### src/rtl/recovery_sequencer_pkg.sv
// Shared types and helpers for branch-misprediction recovery.
// branch_is_older is also used by the ROB, so it takes fixed-width zero-extended ids.
package recovery_sequencer_pkg;

   localparam int BRANCH_ID_MAX_WIDTH = 16;

   typedef enum logic [2:0] {
      ST_IDLE,
      ST_FLUSH,
      ST_RESTORE,
      ST_REDIRECT,
      ST_SETTLE
   } recovery_state_t;

   // Tags wrap with a color bit: same color compares directly, a color flip inverts the order.
   function automatic logic branch_is_older(
      input logic [BRANCH_ID_MAX_WIDTH-1:0] id_a,
      input logic                           color_a,
      input logic [BRANCH_ID_MAX_WIDTH-1:0] id_b,
      input logic                           color_b
   );
      if (color_a == color_b)
         return id_a < id_b;
      else
         return id_a > id_b;
   endfunction

endpackage

### src/rtl/recovery_sequencer_sat_counter32.sv
// Increment-enabled 32-bit counter that sticks at all-ones.
module sat_counter32 (
   input  logic        clk,
   input  logic        rst_n,
   input  logic        inc,
   output logic [31:0] count
);

   always_ff @(posedge clk or negedge rst_n) begin
      if (!rst_n)
         count <= '0;
      else if (inc && (count != 32'hFFFF_FFFF))
         count <= count + 32'd1;
   end

endmodule

### src/rtl/recovery_sequencer.sv
// Misprediction recovery FSM: flush, checkpoint restore handshake, PC redirect, settle.
// Also arbitrates load_pc between recovery and decode redirects and keeps statistics.
module recovery_sequencer
   import recovery_sequencer_pkg::*;
#(
   parameter int ADDR_WIDTH      = 32,
   parameter int BRANCH_ID_WIDTH = 4,
   parameter int FLUSH_CYCLES    = 1,
   parameter int SETTLE_CYCLES   = 2
) (
   input  logic                       clk,
   input  logic                       rst_n,
   input  logic                       mispredict_valid,
   input  logic [ADDR_WIDTH-1:0]      mispredict_target,
   input  logic [BRANCH_ID_WIDTH-1:0] mispredict_branch_id,
   input  logic                       mispredict_color,
   input  logic                       dec_redirect_valid,
   input  logic [ADDR_WIDTH-1:0]      dec_redirect_target,
   input  logic                       restore_ack,
   output logic                       restore_req,
   output logic [BRANCH_ID_WIDTH-1:0] restore_branch_id,
   output logic                       restore_color,
   output logic                       flush_front,
   output logic                       front_stall,
   output logic                       load_pc_we,
   output logic [ADDR_WIDTH-1:0]      load_pc_new_pc,
   output logic                       busy,
   output logic [31:0]                recovery_count,
   output logic [31:0]                recovery_cycles
);

   localparam logic [3:0] FLUSH_LOAD  = 4'(FLUSH_CYCLES - 1);
   localparam logic [3:0] SETTLE_LOAD = 4'(SETTLE_CYCLES - 1);

   recovery_state_t              state_reg, state_next;
   logic [3:0]                   cnt_reg, cnt_next;
   logic [ADDR_WIDTH-1:0]        target_reg, target_next;
   logic [BRANCH_ID_WIDTH-1:0]   id_reg, id_next;
   logic                         color_reg, color_next;
   logic                         capture;
   logic                         new_is_older;

   assign new_is_older = branch_is_older(BRANCH_ID_MAX_WIDTH'(mispredict_branch_id), mispredict_color,
                                         BRANCH_ID_MAX_WIDTH'(id_reg), color_reg);

   always_ff @(posedge clk or negedge rst_n) begin
      if (!rst_n) begin
         state_reg  <= ST_IDLE;
         cnt_reg    <= '0;
         target_reg <= '0;
         id_reg     <= '0;
         color_reg  <= 1'b0;
      end else begin
         state_reg  <= state_next;
         cnt_reg    <= cnt_next;
         target_reg <= target_next;
         id_reg     <= id_next;
         color_reg  <= color_next;
      end
   end

   always_comb begin
      state_next     = state_reg;
      cnt_next       = cnt_reg;
      capture        = 1'b0;
      restore_req    = 1'b0;
      flush_front    = 1'b0;
      front_stall    = 1'b0;
      load_pc_we     = 1'b0;
      load_pc_new_pc = '0;

      unique case (state_reg)
         ST_IDLE: begin
            // rst_n gates the input-driven outputs so everything reads 0 while reset is held
            if (mispredict_valid && rst_n) begin
               flush_front = 1'b1;
               capture     = 1'b1;
            end else if (dec_redirect_valid && rst_n) begin
               load_pc_we     = 1'b1;
               load_pc_new_pc = dec_redirect_target;
            end
         end
         ST_FLUSH: begin
            flush_front = 1'b1;
            front_stall = 1'b1;
            if (mispredict_valid && new_is_older)
               capture = 1'b1;
            else if (cnt_reg == 4'd0)
               state_next = ST_RESTORE;
            else
               cnt_next = cnt_reg - 4'd1;
         end
         ST_RESTORE: begin
            flush_front = 1'b1;
            front_stall = 1'b1;
            restore_req = 1'b1;
            if (mispredict_valid && new_is_older)
               capture = 1'b1;
            else if (restore_ack)
               state_next = ST_REDIRECT;
         end
         ST_REDIRECT: begin
            flush_front    = 1'b1;
            load_pc_we     = 1'b1;
            load_pc_new_pc = target_reg;
            if (mispredict_valid) begin
               capture = 1'b1;
            end else if (SETTLE_CYCLES == 0) begin
               state_next = ST_IDLE;
            end else begin
               state_next = ST_SETTLE;
               cnt_next   = SETTLE_LOAD;
            end
         end
         ST_SETTLE: begin
            front_stall = 1'b1;
            if (mispredict_valid)
               capture = 1'b1;
            else if (cnt_reg == 4'd0)
               state_next = ST_IDLE;
            else
               cnt_next = cnt_reg - 4'd1;
         end
         default: state_next = ST_IDLE;
      endcase

      if (capture) begin
         state_next = ST_FLUSH;
         cnt_next   = FLUSH_LOAD;
      end
   end

   assign target_next       = capture ? mispredict_target    : target_reg;
   assign id_next           = capture ? mispredict_branch_id : id_reg;
   assign color_next        = capture ? mispredict_color     : color_reg;
   assign restore_branch_id = restore_req ? id_reg : '0;
   assign restore_color     = restore_req & color_reg;
   assign busy              = (state_reg != ST_IDLE);

   sat_counter32 u_count (
      .clk   (clk),
      .rst_n (rst_n),
      .inc   (state_reg == ST_REDIRECT),
      .count (recovery_count)
   );

   sat_counter32 u_cycles (
      .clk   (clk),
      .rst_n (rst_n),
      .inc   (busy),
      .count (recovery_cycles)
   );

endmodule

### config.mk
export PLATFORM = asap7
export DESIGN_NAME = recovery_sequencer
export DESIGN_NICKNAME = d
export VERILOG_FILES = /design/src/rtl/recovery_sequencer_pkg.sv /design/src/rtl/recovery_sequencer_sat_counter32.sv /design/src/rtl/recovery_sequencer.sv
export SDC_FILE = /design/constraint.sdc
export NUM_CORES = 1
export LEC_CHECK = 0
export BUFFER_PORTS_ARGS = -buffer_cell BUFx2_ASAP7_75t_R
export CAP_MARGIN = 20
export CORE_ASPECT_RATIO = 0.5
export CORE_MARGIN = 1.2
export CORE_UTILIZATION = 55
export CORNER = WC
export DETAILED_ROUTE_END_ITERATION = 7
export PLACE_DENSITY = 0.8
export SYNTH_ARGS = -nofsm -noshare
export SYNTH_HDL_FRONTEND = slang
export SYNTH_HIERARCHICAL = 1
export SYNTH_MINIMUM_KEEP_SIZE = 0
export SYNTH_SLANG_ARGS = --single-unit
### constraint.sdc
# times in ps, capacitances in fF
create_clock -name clk -period 680 [get_ports clk]
set_clock_uncertainty 5 [all_clocks]
set_input_delay 34 -clock clk [delete_from_list [all_inputs] [get_ports clk]]
set_output_delay 34 -clock clk [all_outputs]
set_load 2 [all_outputs]
* Word level (Yosys, flattened, before mapping)
Index checks and enable logic that the tools add are counted.
Cells by class: $add $sub $neg 3, magnitude comparators 2, equality and inequality tests 15, multiplexer cells 30, bitwise operators 1, reductions and logical operators 15
Operator list (count):
- $add 32x1->32 const B | 2
- $mux 32 | 2
- $ne 32x32->1 const B | 2
- $pmux 32 s2 | 1
- $mux 3 | 8
- $mux 4 | 6
- $ne 3x3->1 const B | 7
- $pmux 3 s5 | 1
- $pmux 4 s3 | 1
- $mux 1 | 8
- $reduce_and 8->1 | 1
- $eq 3x2->1 const B | 2
- $reduce_or 3->1 | 2
- $logic_and 1x1->1 | 5
- $gt 4x4->1 | 1
- $logic_not 4->1 | 1
- $lt 4x4->1 | 1
- $pmux 1 s2 | 2
- $reduce_and 4->1 | 1
- $reduce_bool 4->1 | 1
- $reduce_or 2->1 | 2
- $sub 4x1->4 const B | 1
- $eq 3x1->1 const B | 1
- $eq 3x3->1 const B | 1
- other kinds (6) | 6
Word-level totals: register bits 108, bits of input ports 74, output and inout bits 106, logic and storage cells 73

* Longest topological paths before layout
Gate-level depths: netlist of the first run.
depth after elaboration 7, gate-level depth with buffers 10, mapped depth without buffers 8

* Hierarchy
The synthesis of the first run kept the hierarchy.
Modules (own cells, without submodules):
- sat_counter32 | instances 2, cells each 177, area an instance 25.865 um2, seq. area each 12.131 um2
- recovery_sequencer | instances 1, cells each 274, area an instance 40.897 um2, seq. area each 16.680 um2

* Worst setup path after synthesis of the first run
Ideal clock, no wire load.
path type register to register, start register state_reg[2], end register u_count.count[26], library setup time 38.0 ps, arrival time 593.3 ps, data required time 637.0 ps, path slack 43.7 ps, cell stages (with the launch flop) 11, path buffers 2, clock period less this slack 636.3 ps, path through DFFASRHQNx1 > INVx1 > OR3x1 > INVx1 > BUFx2 > INVx1 > OR3x1 > BUFx2 > OR4x1 > OR4x1 > AOI21x1
Between the ends: longest elaborated chain between the ends 2
RTL lines:
- start: declaration | RTL line recovery_sequencer.sv:35 | recovery_state_t state_reg, state_next;
- start signal: assignment | RTL line recovery_sequencer.sv:54 | state_reg <= state_next;
- $eq 3x2->1 | RTL line recovery_sequencer.sv:143 | .inc (state_reg == ST_REDIRECT),
- $logic_and 1x1->1 | RTL line recovery_sequencer_sat_counter32.sv:12 | else if (inc && (count != 32'hFFFF_FFFF))
- end signal: assignment | RTL line recovery_sequencer_sat_counter32.sv:13 | count <= count + 32'd1;
- end: declaration | RTL line recovery_sequencer_sat_counter32.sv:6 | output logic [31:0] count
Every way passes these cells. A chain may end at the register's enable or synchronous reset.

* Worst setup path after layout of the first run
start register state_reg[2], end register u_count.count[25]
Same word-level chain as after synthesis.

==> results.yml, run 1 <==
outcome:
  outcome: "complete, no violations"
floorplanning:
  start_util_pct: 56.8
  io_pins: 180
  die_h_um: 11.6
  die_w_um: 20.8
  core-area_um2: 163
  fp-row-count: 33
  die_area_um2: 240
sta:
  fin_tns_setup_ps: 0
  rsz0062_at_grt: "false"
  worst_pin_slew_ps: 288
  relSlewSlack_pct: 9.96
  max_freq_mhz: 1560
  fin_crit_sh_pct: 94.2
  setup_violations: 0
  period_needed_ps: 641
  drv_slew: 0
  hold_viol: 0
synth:
  synthTopCellsByArea: "DFFASRHQNx1 (44%), OAI21x1 (9.3%), XNOR2x2 (5.9%)"
  synth_seq_cells: 108
  syn_inst: 628
  yosysTopAreaCell: "DFFASRHQNx1"
  seq_area_frac_synth_pct: 44.2
  syn-cell-area_um2: 92.6
  synth_cell_types: 39
  async_reset_ff_share_pct: 100
  synth-main-ff-cell: "DFFASRHQNx1"
  synth_top_cell_area_share_pct: 44.2
  ys_warn_count: 34
  avgSynthCellArea_um2: 0.147
detailed_routing:
  dr.pass1.iters: 4
  ant_nets: 0
  via_per_inst: 7.02
  wl_mm: 2.14
  drtIter0Drc: 200
  vias: 7583
  post-route-drc-count: 0
  wl_per_cell_um: 1.99
worst_setup_path:
  r2r_start: "state_reg[2]"
  cp.required_ps: 746
  crit_path_start: "state_reg[2]"
  start_kind: "register"
  crit_path_end_kind: "register"
  cp.arrival_ps: 706
  path_max_fanout: 23
  crit_type: "register to register"
finish:
  final_common_cell: "BUFx2"
  nFillCells: 827
  fin_cells: 1080
  nets: 1083
  layout_common_cells: "BUFx2 (295), INVx1 (108), DFFASRHQNx1 (108), TIEHIx1 (108), OAI21x1 (74)"
  diodes: 0
  drive_gt1_share_pct: 39.7
  syn_to_final_growth_pct: 28.8
  final_core_util_pct: 73.1
clock_tree:
  cts_setup_buffers: 0
  cts_max_level: 3
  cts_sinks: 108
  clk_latency_ps: 99
  ctsResizeCount: 0
  cts_buffer_depth: 2
  cts_root_buf: "BUFx4"
  clk_pin_slew_ps: 44
  cts_tree: "done"
  cts_made_buffers: 9
global_route:
  grt.overflow.total: 0
  grtUsagem3_pct: 23.4
  grt_pass1_vias: 7257
  grt_pass1_wl_mm: 3.42
  grt_use_m2_pct: 22.5
  track_usage_pct: 10.8
  grt_max_degree: 44
  grt_busiest_layer: "M3"
  m4_usage_pct: 3.14
power:
  power-per-cell-area_mw_per_mm2: 4500
  leakage_nw: 1290
  ir_worst_vdd_mv: 2.32
hold_path:
  min-delay-start: "mispredict_branch_id[0]"
  worstHoldPathType: "input pin to register"
placement:
  io_buffers: 179
  place_congestion: 0.571
  dp_cells: 955
  dp_hpwl_mm: 1.55
run:
  maxCapViolCount: 0
-- area by class of cell --
type	count	area, um^2	share of cell area (%)
clock buffer	14	1.68	1.41
clock inverter	2	0.160	0.134
tap	66	1.92	1.61
tie	108	4.72	3.96
sequential	108	40.9	34.3
inverter	108	4.72	3.96
timing repair buffer	299	22.0	18.5
multi-input combinational	375	43.1	36.1
-- cell usage after synthesis, types with 4 or more instances --
library cell / number
AND2x2: 8
OR5x1: 20
DFFASRHQNx1: 108
XNOR2x2: 34
BUFx4f: 7
AO22x1: 32
NOR3x1: 4
AND4x1: 5
INVx1: 108
OR3x1: 35
BUFx12f: 4
NOR2x1: 31
BUFx2: 20
OR4x1: 39
OAI21x1: 74
AOI22x1: 4
NAND2x1: 4
AO21x1: 7
OA21x2: 14
AND3x1: 7
OR2x2: 10
AOI21x1: 17
OR4x2: 10
-- what timing repair did --
action | 4_1_cts | 5_1_grt
endpoints found under the hold margin | 71 | 0
setup endpoints to repair | 0 | 0
hold buffers | 109 | 0
-- power breakdown --
group	total [W]	internal (W)	switching [W]	leakage [nW]
sequential	0.000198	0.000165	0.0000336	221
combinational	0.000255	0.000120	0.000134	1040
clock	0.0000835	0.0000365	0.0000470	31.9
total	0.000537	0.000321	0.000214	1290
-- routing by layer --
layer / wire (um) / share of wire (%)
M2: 713 / 33
M3: 1100 / 51
M4: 203 / 9.5
M5: 127 / 5.9
M6: 0 / 0
M7: 0 / 0
-- metrics by stage --
step | total power (W) | area (um^2) | worst slack (ps) | hold slack (ps)
after CTS | 0.000538 | 119 | 46.4 | 2.79
final | 0.000537 | 119 | 39.4 | 6.98
after global routing | 0.000557 | 119 | 17.2 | 0.335
after detailed placement | 0.000437 | 110 | 54.1 | 53.1
after global placement | 0.000432 | 110 | 66.9 | 52.2
after floorplan | 0.000399 | 97.2 | 43.7 | 0.752
-- final timing paths --
| check | end | slack [ps] | depth (start not counted) |
|---|---|---|---|
| worst max-delay path | u_count/count[25] | 39 | 9 |
| worst min-delay path | id_reg[0] | 7 | 5 |
| worst max register to register | u_count/count[25] | 39 | 9 |
| worst min register to register | target_reg[17] | 75 | 1 |
| max in group asynchronous | target_reg[0] | 564 | 3 |
| min in group asynchronous | u_count/count[11] | 23 | 3 |
-- critical path, cell delays in order (launching register included) --
cell         delay [ps]
DFFASRHQNx1          94
INVx1                32
OR3x1                60
INVx1                97
INVx1                73
OR3x1                65
BUFx2                52
OR4x1                75
NOR2x1               20
OA21x2               33
-- logic make-up after synthesis --
family                     share of synthesized area (%)
AOI/OAI and AO/OA                                   20.2
buffers and inverters                               9.10
and+or+nand+nor                                     19.6
other                                              0.142
DFF                                                 44.2
xor gates and xnor gates                            6.63
adders and majority gates                          0.142
No activity file was read; power rests on OpenSTA's default activity.
==> run 2: changes to the inputs <==
==> constraint.sdc (replaced) <==
# times in ps, capacitances in fF
create_clock -name clk -period 680 [get_ports clk]
set_clock_uncertainty 5 [all_clocks]
set_input_delay 102 -clock clk [delete_from_list [all_inputs] [get_ports clk]]
set_output_delay 102 -clock clk [all_outputs]
set_load 2 [all_outputs]
==> run 2 against run 1 <==
Compared with the run above:
- clock power is 2% lower
- via count is 5.9% lower
- design area is 6.7% lower
- core utilization is 4.9 points lower
- sequential power hardly changed
- hold slack worse by 0.61 ps
- critical endpoint is now load_pc_new_pc[13]
- largest cell class unchanged
- highest routed layer unchanged
==> results.yml, run 2 (synthesis results as in run 1) <==
worst_setup_path:
  crit_path_end_kind: "primary output"
  critical-path-top-delay-family: "buffers and inverters"
  cp.required_ps: 573
  r2r_start: "state_reg[0]"
  reg2regPathDepth: 7
  r2r-end: "u_count/count[29]"
  critPathMaxStageDelay_ps: 93
  reg2reg_slack_ps: 86
  slowest_stage: "AND4x1"
  start_kind: "register"
  critPathMostFrequentCell: "BUFx2"
  cp.arrival_ps: 545
  crit_type: "register to primary output"
  path_buf_inv: 3
  crit_chain: "BUFx2 > AND3x1 > AND4x1 > BUFx3 > AO22x1 > BUFx2"
  path_max_fanout: 23
global_route:
  grt_max_degree: 81
  grt_pass1_vias: 6505
  grt.overflow.total: 0
  grt_pass1_wl_mm: 3.20
  track_usage_pct: 10.1
sta:
  worst_pin_slew_ps: 240
  drv_slew: 0
  setup_violations: 0
  hold_viol: 0
  relSlewSlack_pct: 24.9
  period_needed_ps: 652
  rsz0062_at_grt: "false"
  fin_tns_setup_ps: 0
  fin_crit_sh_pct: 95.9
  layout_setup_ws_ps: 27.6
  max_freq_mhz: 1530
floorplanning:
  die_w_um: 20.8
  io_pins: 180
  start_util_pct: 56.8
  die_h_um: 11.6
  fp-row-count: 33
  core-area_um2: 163
  die_area_um2: 240
detailed_routing:
  dr.pass1.iters: 3
  post-route-drc-count: 0
  vias: 7136
  route.m3.wl_mm: 1.00
  wl_mm: 2.02
  ant_nets: 0
  m4_wirelength_um: 204
  drtIter0Drc: 145
  wirelength_m2_um: 692
  wl_per_cell_um: 2.08
  via_per_inst: 7.34
finish:
  nets: 975
  register_area_um2: 40.9
  drive_gt1_share_pct: 32.7
  multi_input_area_um2: 43.1
  layout_common_cells: "BUFx2 (186), DFFASRHQNx1 (108), TIEHIx1 (108)"
  diodes: 0
  final_common_cell: "BUFx2"
  syn_to_final_growth_pct: 20.2
  nFillCells: 915
hold_path:
  worstHoldPathType: "input pin to asynchronous set/reset pin"
run:
  maxCapViolCount: 0
clock_tree:
  cts_root_buf: "BUFx4"
  cts_setup_buffers: 0
  cts_tree: "done"
  clk_latency_ps: 100
  cts_sinks: 108
  clk_pin_slew_ps: 47
  cts_max_level: 3
  cts_made_buffers: 9
  cts_buffer_depth: 2
  hold_buffers: 0
outcome:
  outcome: "complete, no violations"
placement:
  place_ws_ps: 37.4
  place_congestion: 0.572
  io_buffers: 179
  dp_hpwl_mm: 1.55
power:
  leakage_nw: 1180
  power-per-cell-area_mw_per_mm2: 4590
  ir_worst_vdd_mv: 2.14
==> run 2: cell types whose count changed in the layout (fill, tap and decap cells not counted), sizes merged <==
cell,change
BUF,-110
INV,+2
==> run 2: through the flow <==
stage	hold slack (ps)	power [W]	utilization, %	instances	area, um^2
floorplan	68.8	0.000399	-	733	97.2
global placement	76.0	0.000430	67.2	956	110
detailed placement	77.0	0.000434	67.2	956	110
CTS	3.44	0.000513	68.2	972	111
global route	0.641	0.000532	68.2	972	111
finish	6.37	0.000511	68.2	972	111
==> run 2: final cells by class <==
class	instances	area share, %
Tap cell	66	1.73
Tie cell	108	4.24
Clock inverter	4	0.327
Inverter	108	4.26
Multi-Input combinational cell	375	38.7
Timing Repair Buffer	191	12.7
Clock buffer	12	1.26
Sequential cell	108	36.8
==> run 2: power breakdown <==
group | switching, W | internal, W | total [W] | leakage [nW]
Combinational | 0.000126 | 0.000103 | 0.000230 | 931
Sequential | 0.0000341 | 0.000165 | 0.000199 | 221
Clock | 0.0000493 | 0.0000321 | 0.0000815 | 30.3
Total | 0.000210 | 0.000300 | 0.000511 | 1180
==> run 2: worst max-delay path by stage <==
stage               slack (ps)            endpoint  cells after the start          from
detailed placement          37   u_count/count[29]                      7  state_reg[0]
global route                 3  load_pc_new_pc[13]                      6  state_reg[1]
CTS                         26  load_pc_new_pc[13]                      6  state_reg[1]
global placement            50   u_count/count[29]                      7  state_reg[0]
finish                      28  load_pc_new_pc[13]                      6  state_reg[1]
floorplan                   44   u_count/count[26]                     10  state_reg[2]
==> run 2: timing repair <==
| action | CTS | global route |
|---|---|---|
| endpoints found under the hold margin | 0 | 0 |
| endpoints found under the setup margin | 1 | 0 |
| resized for setup | 1 | 0 |
==> run 2: metal layers <==
layer  GRT usage [%]  share of wire [%]  vias up
M1                 -                  -     2597
M2              21.7                 34     3839
M3              21.0                 50      560
M4              3.30                 10      140
M5              3.57                6.0        0
M6                 0                  0        0
M7                 0                  0        -
==> run 3: changes to the inputs <==
--- a/config.mk
+++ b/config.mk
@@ -7,14 +7,12 @@
 export LEC_CHECK = 0
 export BUFFER_PORTS_ARGS = -buffer_cell BUFx2_ASAP7_75t_R
 export CAP_MARGIN = 20
-export CORE_ASPECT_RATIO = 0.5
+export CORE_ASPECT_RATIO = 1.4
 export CORE_MARGIN = 1.2
 export CORE_UTILIZATION = 55
 export CORNER = WC
 export DETAILED_ROUTE_END_ITERATION = 7
-export PLACE_DENSITY = 0.8
+export PLACE_DENSITY = 0.79
 export SYNTH_ARGS = -nofsm -noshare
 export SYNTH_HDL_FRONTEND = slang
-export SYNTH_HIERARCHICAL = 1
-export SYNTH_MINIMUM_KEEP_SIZE = 0
 export SYNTH_SLANG_ARGS = --single-unit
==> run 3 against run 2 <==
Compared with the run above:
- synthesized area is 2.1% higher
- flip-flop and latch count unchanged
- total power grew 6.3%
- final cell count grew 4.5%
- non-clock buffer count is 3 higher
- register-to-register slack worse by 34 ps
==> results.yml, run 3 <==
synth:
  synth_xor_area_share_pct: 9.08
  synth_compound_area_share_pct: 14.6
  synthTopCellsByArea: "DFFASRHQNx1 (43%), AND4x1 (8.3%), XNOR2x2 (6.8%)"
  synth_comb_area_leader: "simple AND/OR/NAND/NOR gates"
  yosysMostFrequentCell: "INVx1"
  syn_inst: 671
  seq_area_frac_synth_pct: 43.3
  synth_simple_gate_area_share_pct: 21.1
  syn-cell-area_um2: 94.6
  synth_top_cell_area_share_pct: 43.3
  ys_warn_count: 1
  synth_commonest_cells: "INVx1 (110), DFFASRHQNx1 (108), AND4x1 (77), BUFx2 (75), OR3x1 (42)"
  synth_cell_types: 35
  avgSynthCellArea_um2: 0.141
  async_reset_ff_share_pct: 100
  synth-main-ff-cell: "DFFASRHQNx1"
  yosysTopAreaCell: "DFFASRHQNx1"
  synth_seq_cells: 108
  synthAdderAreaFrac_pct: 0
placement:
  dp_hpwl_mm: 1.64
  io_buffers: 179
  dp_cells: 1000
  place_congestion: 0.548
finish:
  nFillCells: 878
  drive_gt1_share_pct: 34.7
  fin_cells: 1016
  diodes: 0
  final_common_cell: "BUFx2"
  layout_common_cells: "BUFx2 (189), INVx1 (109), DFFASRHQNx1 (108), TIEHIx1 (108), AND4x1 (76)"
  nets: 974
  syn_to_final_growth_pct: 18.3
floorplanning:
  start_util_pct: 56.8
  die_w_um: 13.5
  die_area_um2: 242
  io_pins: 180
  fp-row-count: 56
  die_h_um: 17.9
  core-area_um2: 167
detailed_routing:
  wl_mm: 2.10
  dr.pass1.iters: 4
  route.m3.wl_mm: 1.09
  drtIter0Drc: 195
  m4_wirelength_um: 265
  vias: 7295
  via_per_inst: 7.18
  wl_per_cell_um: 2.07
  ant_nets: 0
  post-route-drc-count: 0
  wirelength_m2_um: 635
run:
  maxCapViolCount: 0
clock_tree:
  cts_max_level: 3
  cts_sinks: 108
  cts_root_buf: "BUFx4"
  cts_tree: "done"
  clk_latency_ps: 98
  clk_pin_slew_ps: 47
  cts_made_buffers: 9
  cts_buffer_depth: 2
  cts_setup_buffers: 0
worst_setup_path:
  reg2reg_slack_ps: 52
  crit_chain: "BUFx3 > INVx4 > BUFx5 > AO32x1 > BUFx2"
  critPathMaxStageDelay_ps: 100
  crit_type: "register to primary output"
  crit_path_end_kind: "primary output"
  start_kind: "register"
  cp.required_ps: 573
  path_max_fanout: 38
  r2r_start: "u_cycles.count[2]"
  slowest_stage: "DFFASRHQNx1"
  r2r-end: "u_cycles.count[24]"
  cp.arrival_ps: 551
  reg2regPathDepth: 6
global_route:
  grt_pass1_vias: 6957
  grt_pass1_wl_mm: 3.33
  grt.overflow.total: 0
  grt_max_degree: 75
  track_usage_pct: 10.3
sta:
  hold_viol: 0
  period_needed_ps: 658
  fin_crit_sh_pct: 96.8
  drv_slew: 0
  fin_tns_setup_ps: 0
  rsz0062_at_grt: "false"
  setup_violations: 0
  worst_pin_slew_ps: 268
  relSlewSlack_pct: 16.2
  max_freq_mhz: 1520
outcome:
  outcome: "complete, no violations"
power:
  leakage_nw: 1170
  ir_worst_vdd_mv: 2.81
  power-per-cell-area_mw_per_mm2: 4860
hold_path:
  worstHoldPathType: "input pin to asynchronous set/reset pin"
[run 3: cell types whose count changed after synthesis, moves of 20 or more]
cell	change
NOR2x1	-20
OAI21x1	-55
OR4x1	-26
AO32x1	+31
AND4x1	+72
AO221x1	+37
BUFx2	+55
AO22x1	-32
[run 3: per-layer routing]
| metal | up-vias | share of wire [%] | global-route usage, % |
|---|---|---|---|
| M6 | 0 | 0 | 0 |
| M5 | 2 | 5.2 | 3.48 |
| M7 | - | 0 | 0 |
| M2 | 3898 | 30 | 20.7 |
| M1 | 2691 | - | - |
| M4 | 115 | 13 | 3.37 |
| M3 | 589 | 52 | 22.6 |
[run 3: repair_timing]
item	CTS	global route
setup endpoints to repair	0	32
hold endpoints to repair	2	0
gates resized for setup	0	2
hold buffers	1	0
[run 3: cell families after synthesis]
logic type,Yosys count
xor+xnor,53
other cells,1
flops,108
compound gates,111
simple gates,205
buf+inv,193
[run 3: worst max-delay path, delay by kind of cell (launching register included)]
| family | cells | cell delay, ps |
|---|---|---|
| buffers and inverters | 4 | 276 |
| flip-flops | 1 | 100 |
| AO/OA/AOI/OAI | 1 | 58 |
[run 3: worst max-delay path by stage]
stage / startpoint / end / cells past startpoint / slack (ps)
finish: state_reg[0] / load_pc_new_pc[4] / 5 / 22
global route: state_reg[0] / load_pc_new_pc[2] / 5 / 6
CTS: state_reg[1] / load_pc_new_pc[27] / 5 / 16
detailed placement: u_cycles.count[2] / u_cycles.count[24] / 6 / 65
global placement: u_cycles.count[2] / u_cycles.count[24] / 6 / 74
floorplan: u_cycles.count[0] / u_cycles.count[27] / 6 / 97
[run 3: area by class of cell]
type                    instances  area [um^2]  share of cell area [%]
tie cells                     108         4.72                    4.22
flip-flops and latches        108         40.9                    36.6
clock inverters                 4        0.321                   0.287
well taps                     112         3.27                    2.92
inverters                     110         4.86                    4.34
multi-input cells             369         42.3                    37.8
repair buffers                194         14.4                    12.8
clock buffers                  11         1.06                   0.951
[run 3: through the flow]
| stage | worst slack, ps | hold WS, ps | util [%] | instance area [um^2] | total power, W |
|---|---|---|---|---|---|
| CTS | 15.9 | 21.3 | 67.1 | 112 | 0.000544 |
| global route | 6.11 | 19.2 | 67.2 | 112 | 0.000565 |
| global placement | 74.1 | 80.8 | 66.3 | 110 | 0.000470 |
| finish | 22.1 | 19.6 | 67.2 | 112 | 0.000543 |
| floorplan | 97.4 | 68.8 | - | 99.3 | 0.000435 |
| detailed placement | 65.0 | 83.0 | 66.3 | 110 | 0.000477 |
[run 3: power by group]
part	internal, W	switching [W]	leakage, nW
combinational	0.000126	0.000164	931
clock	0.0000232	0.0000462	21.7
sequential	0.000164	0.0000192	221
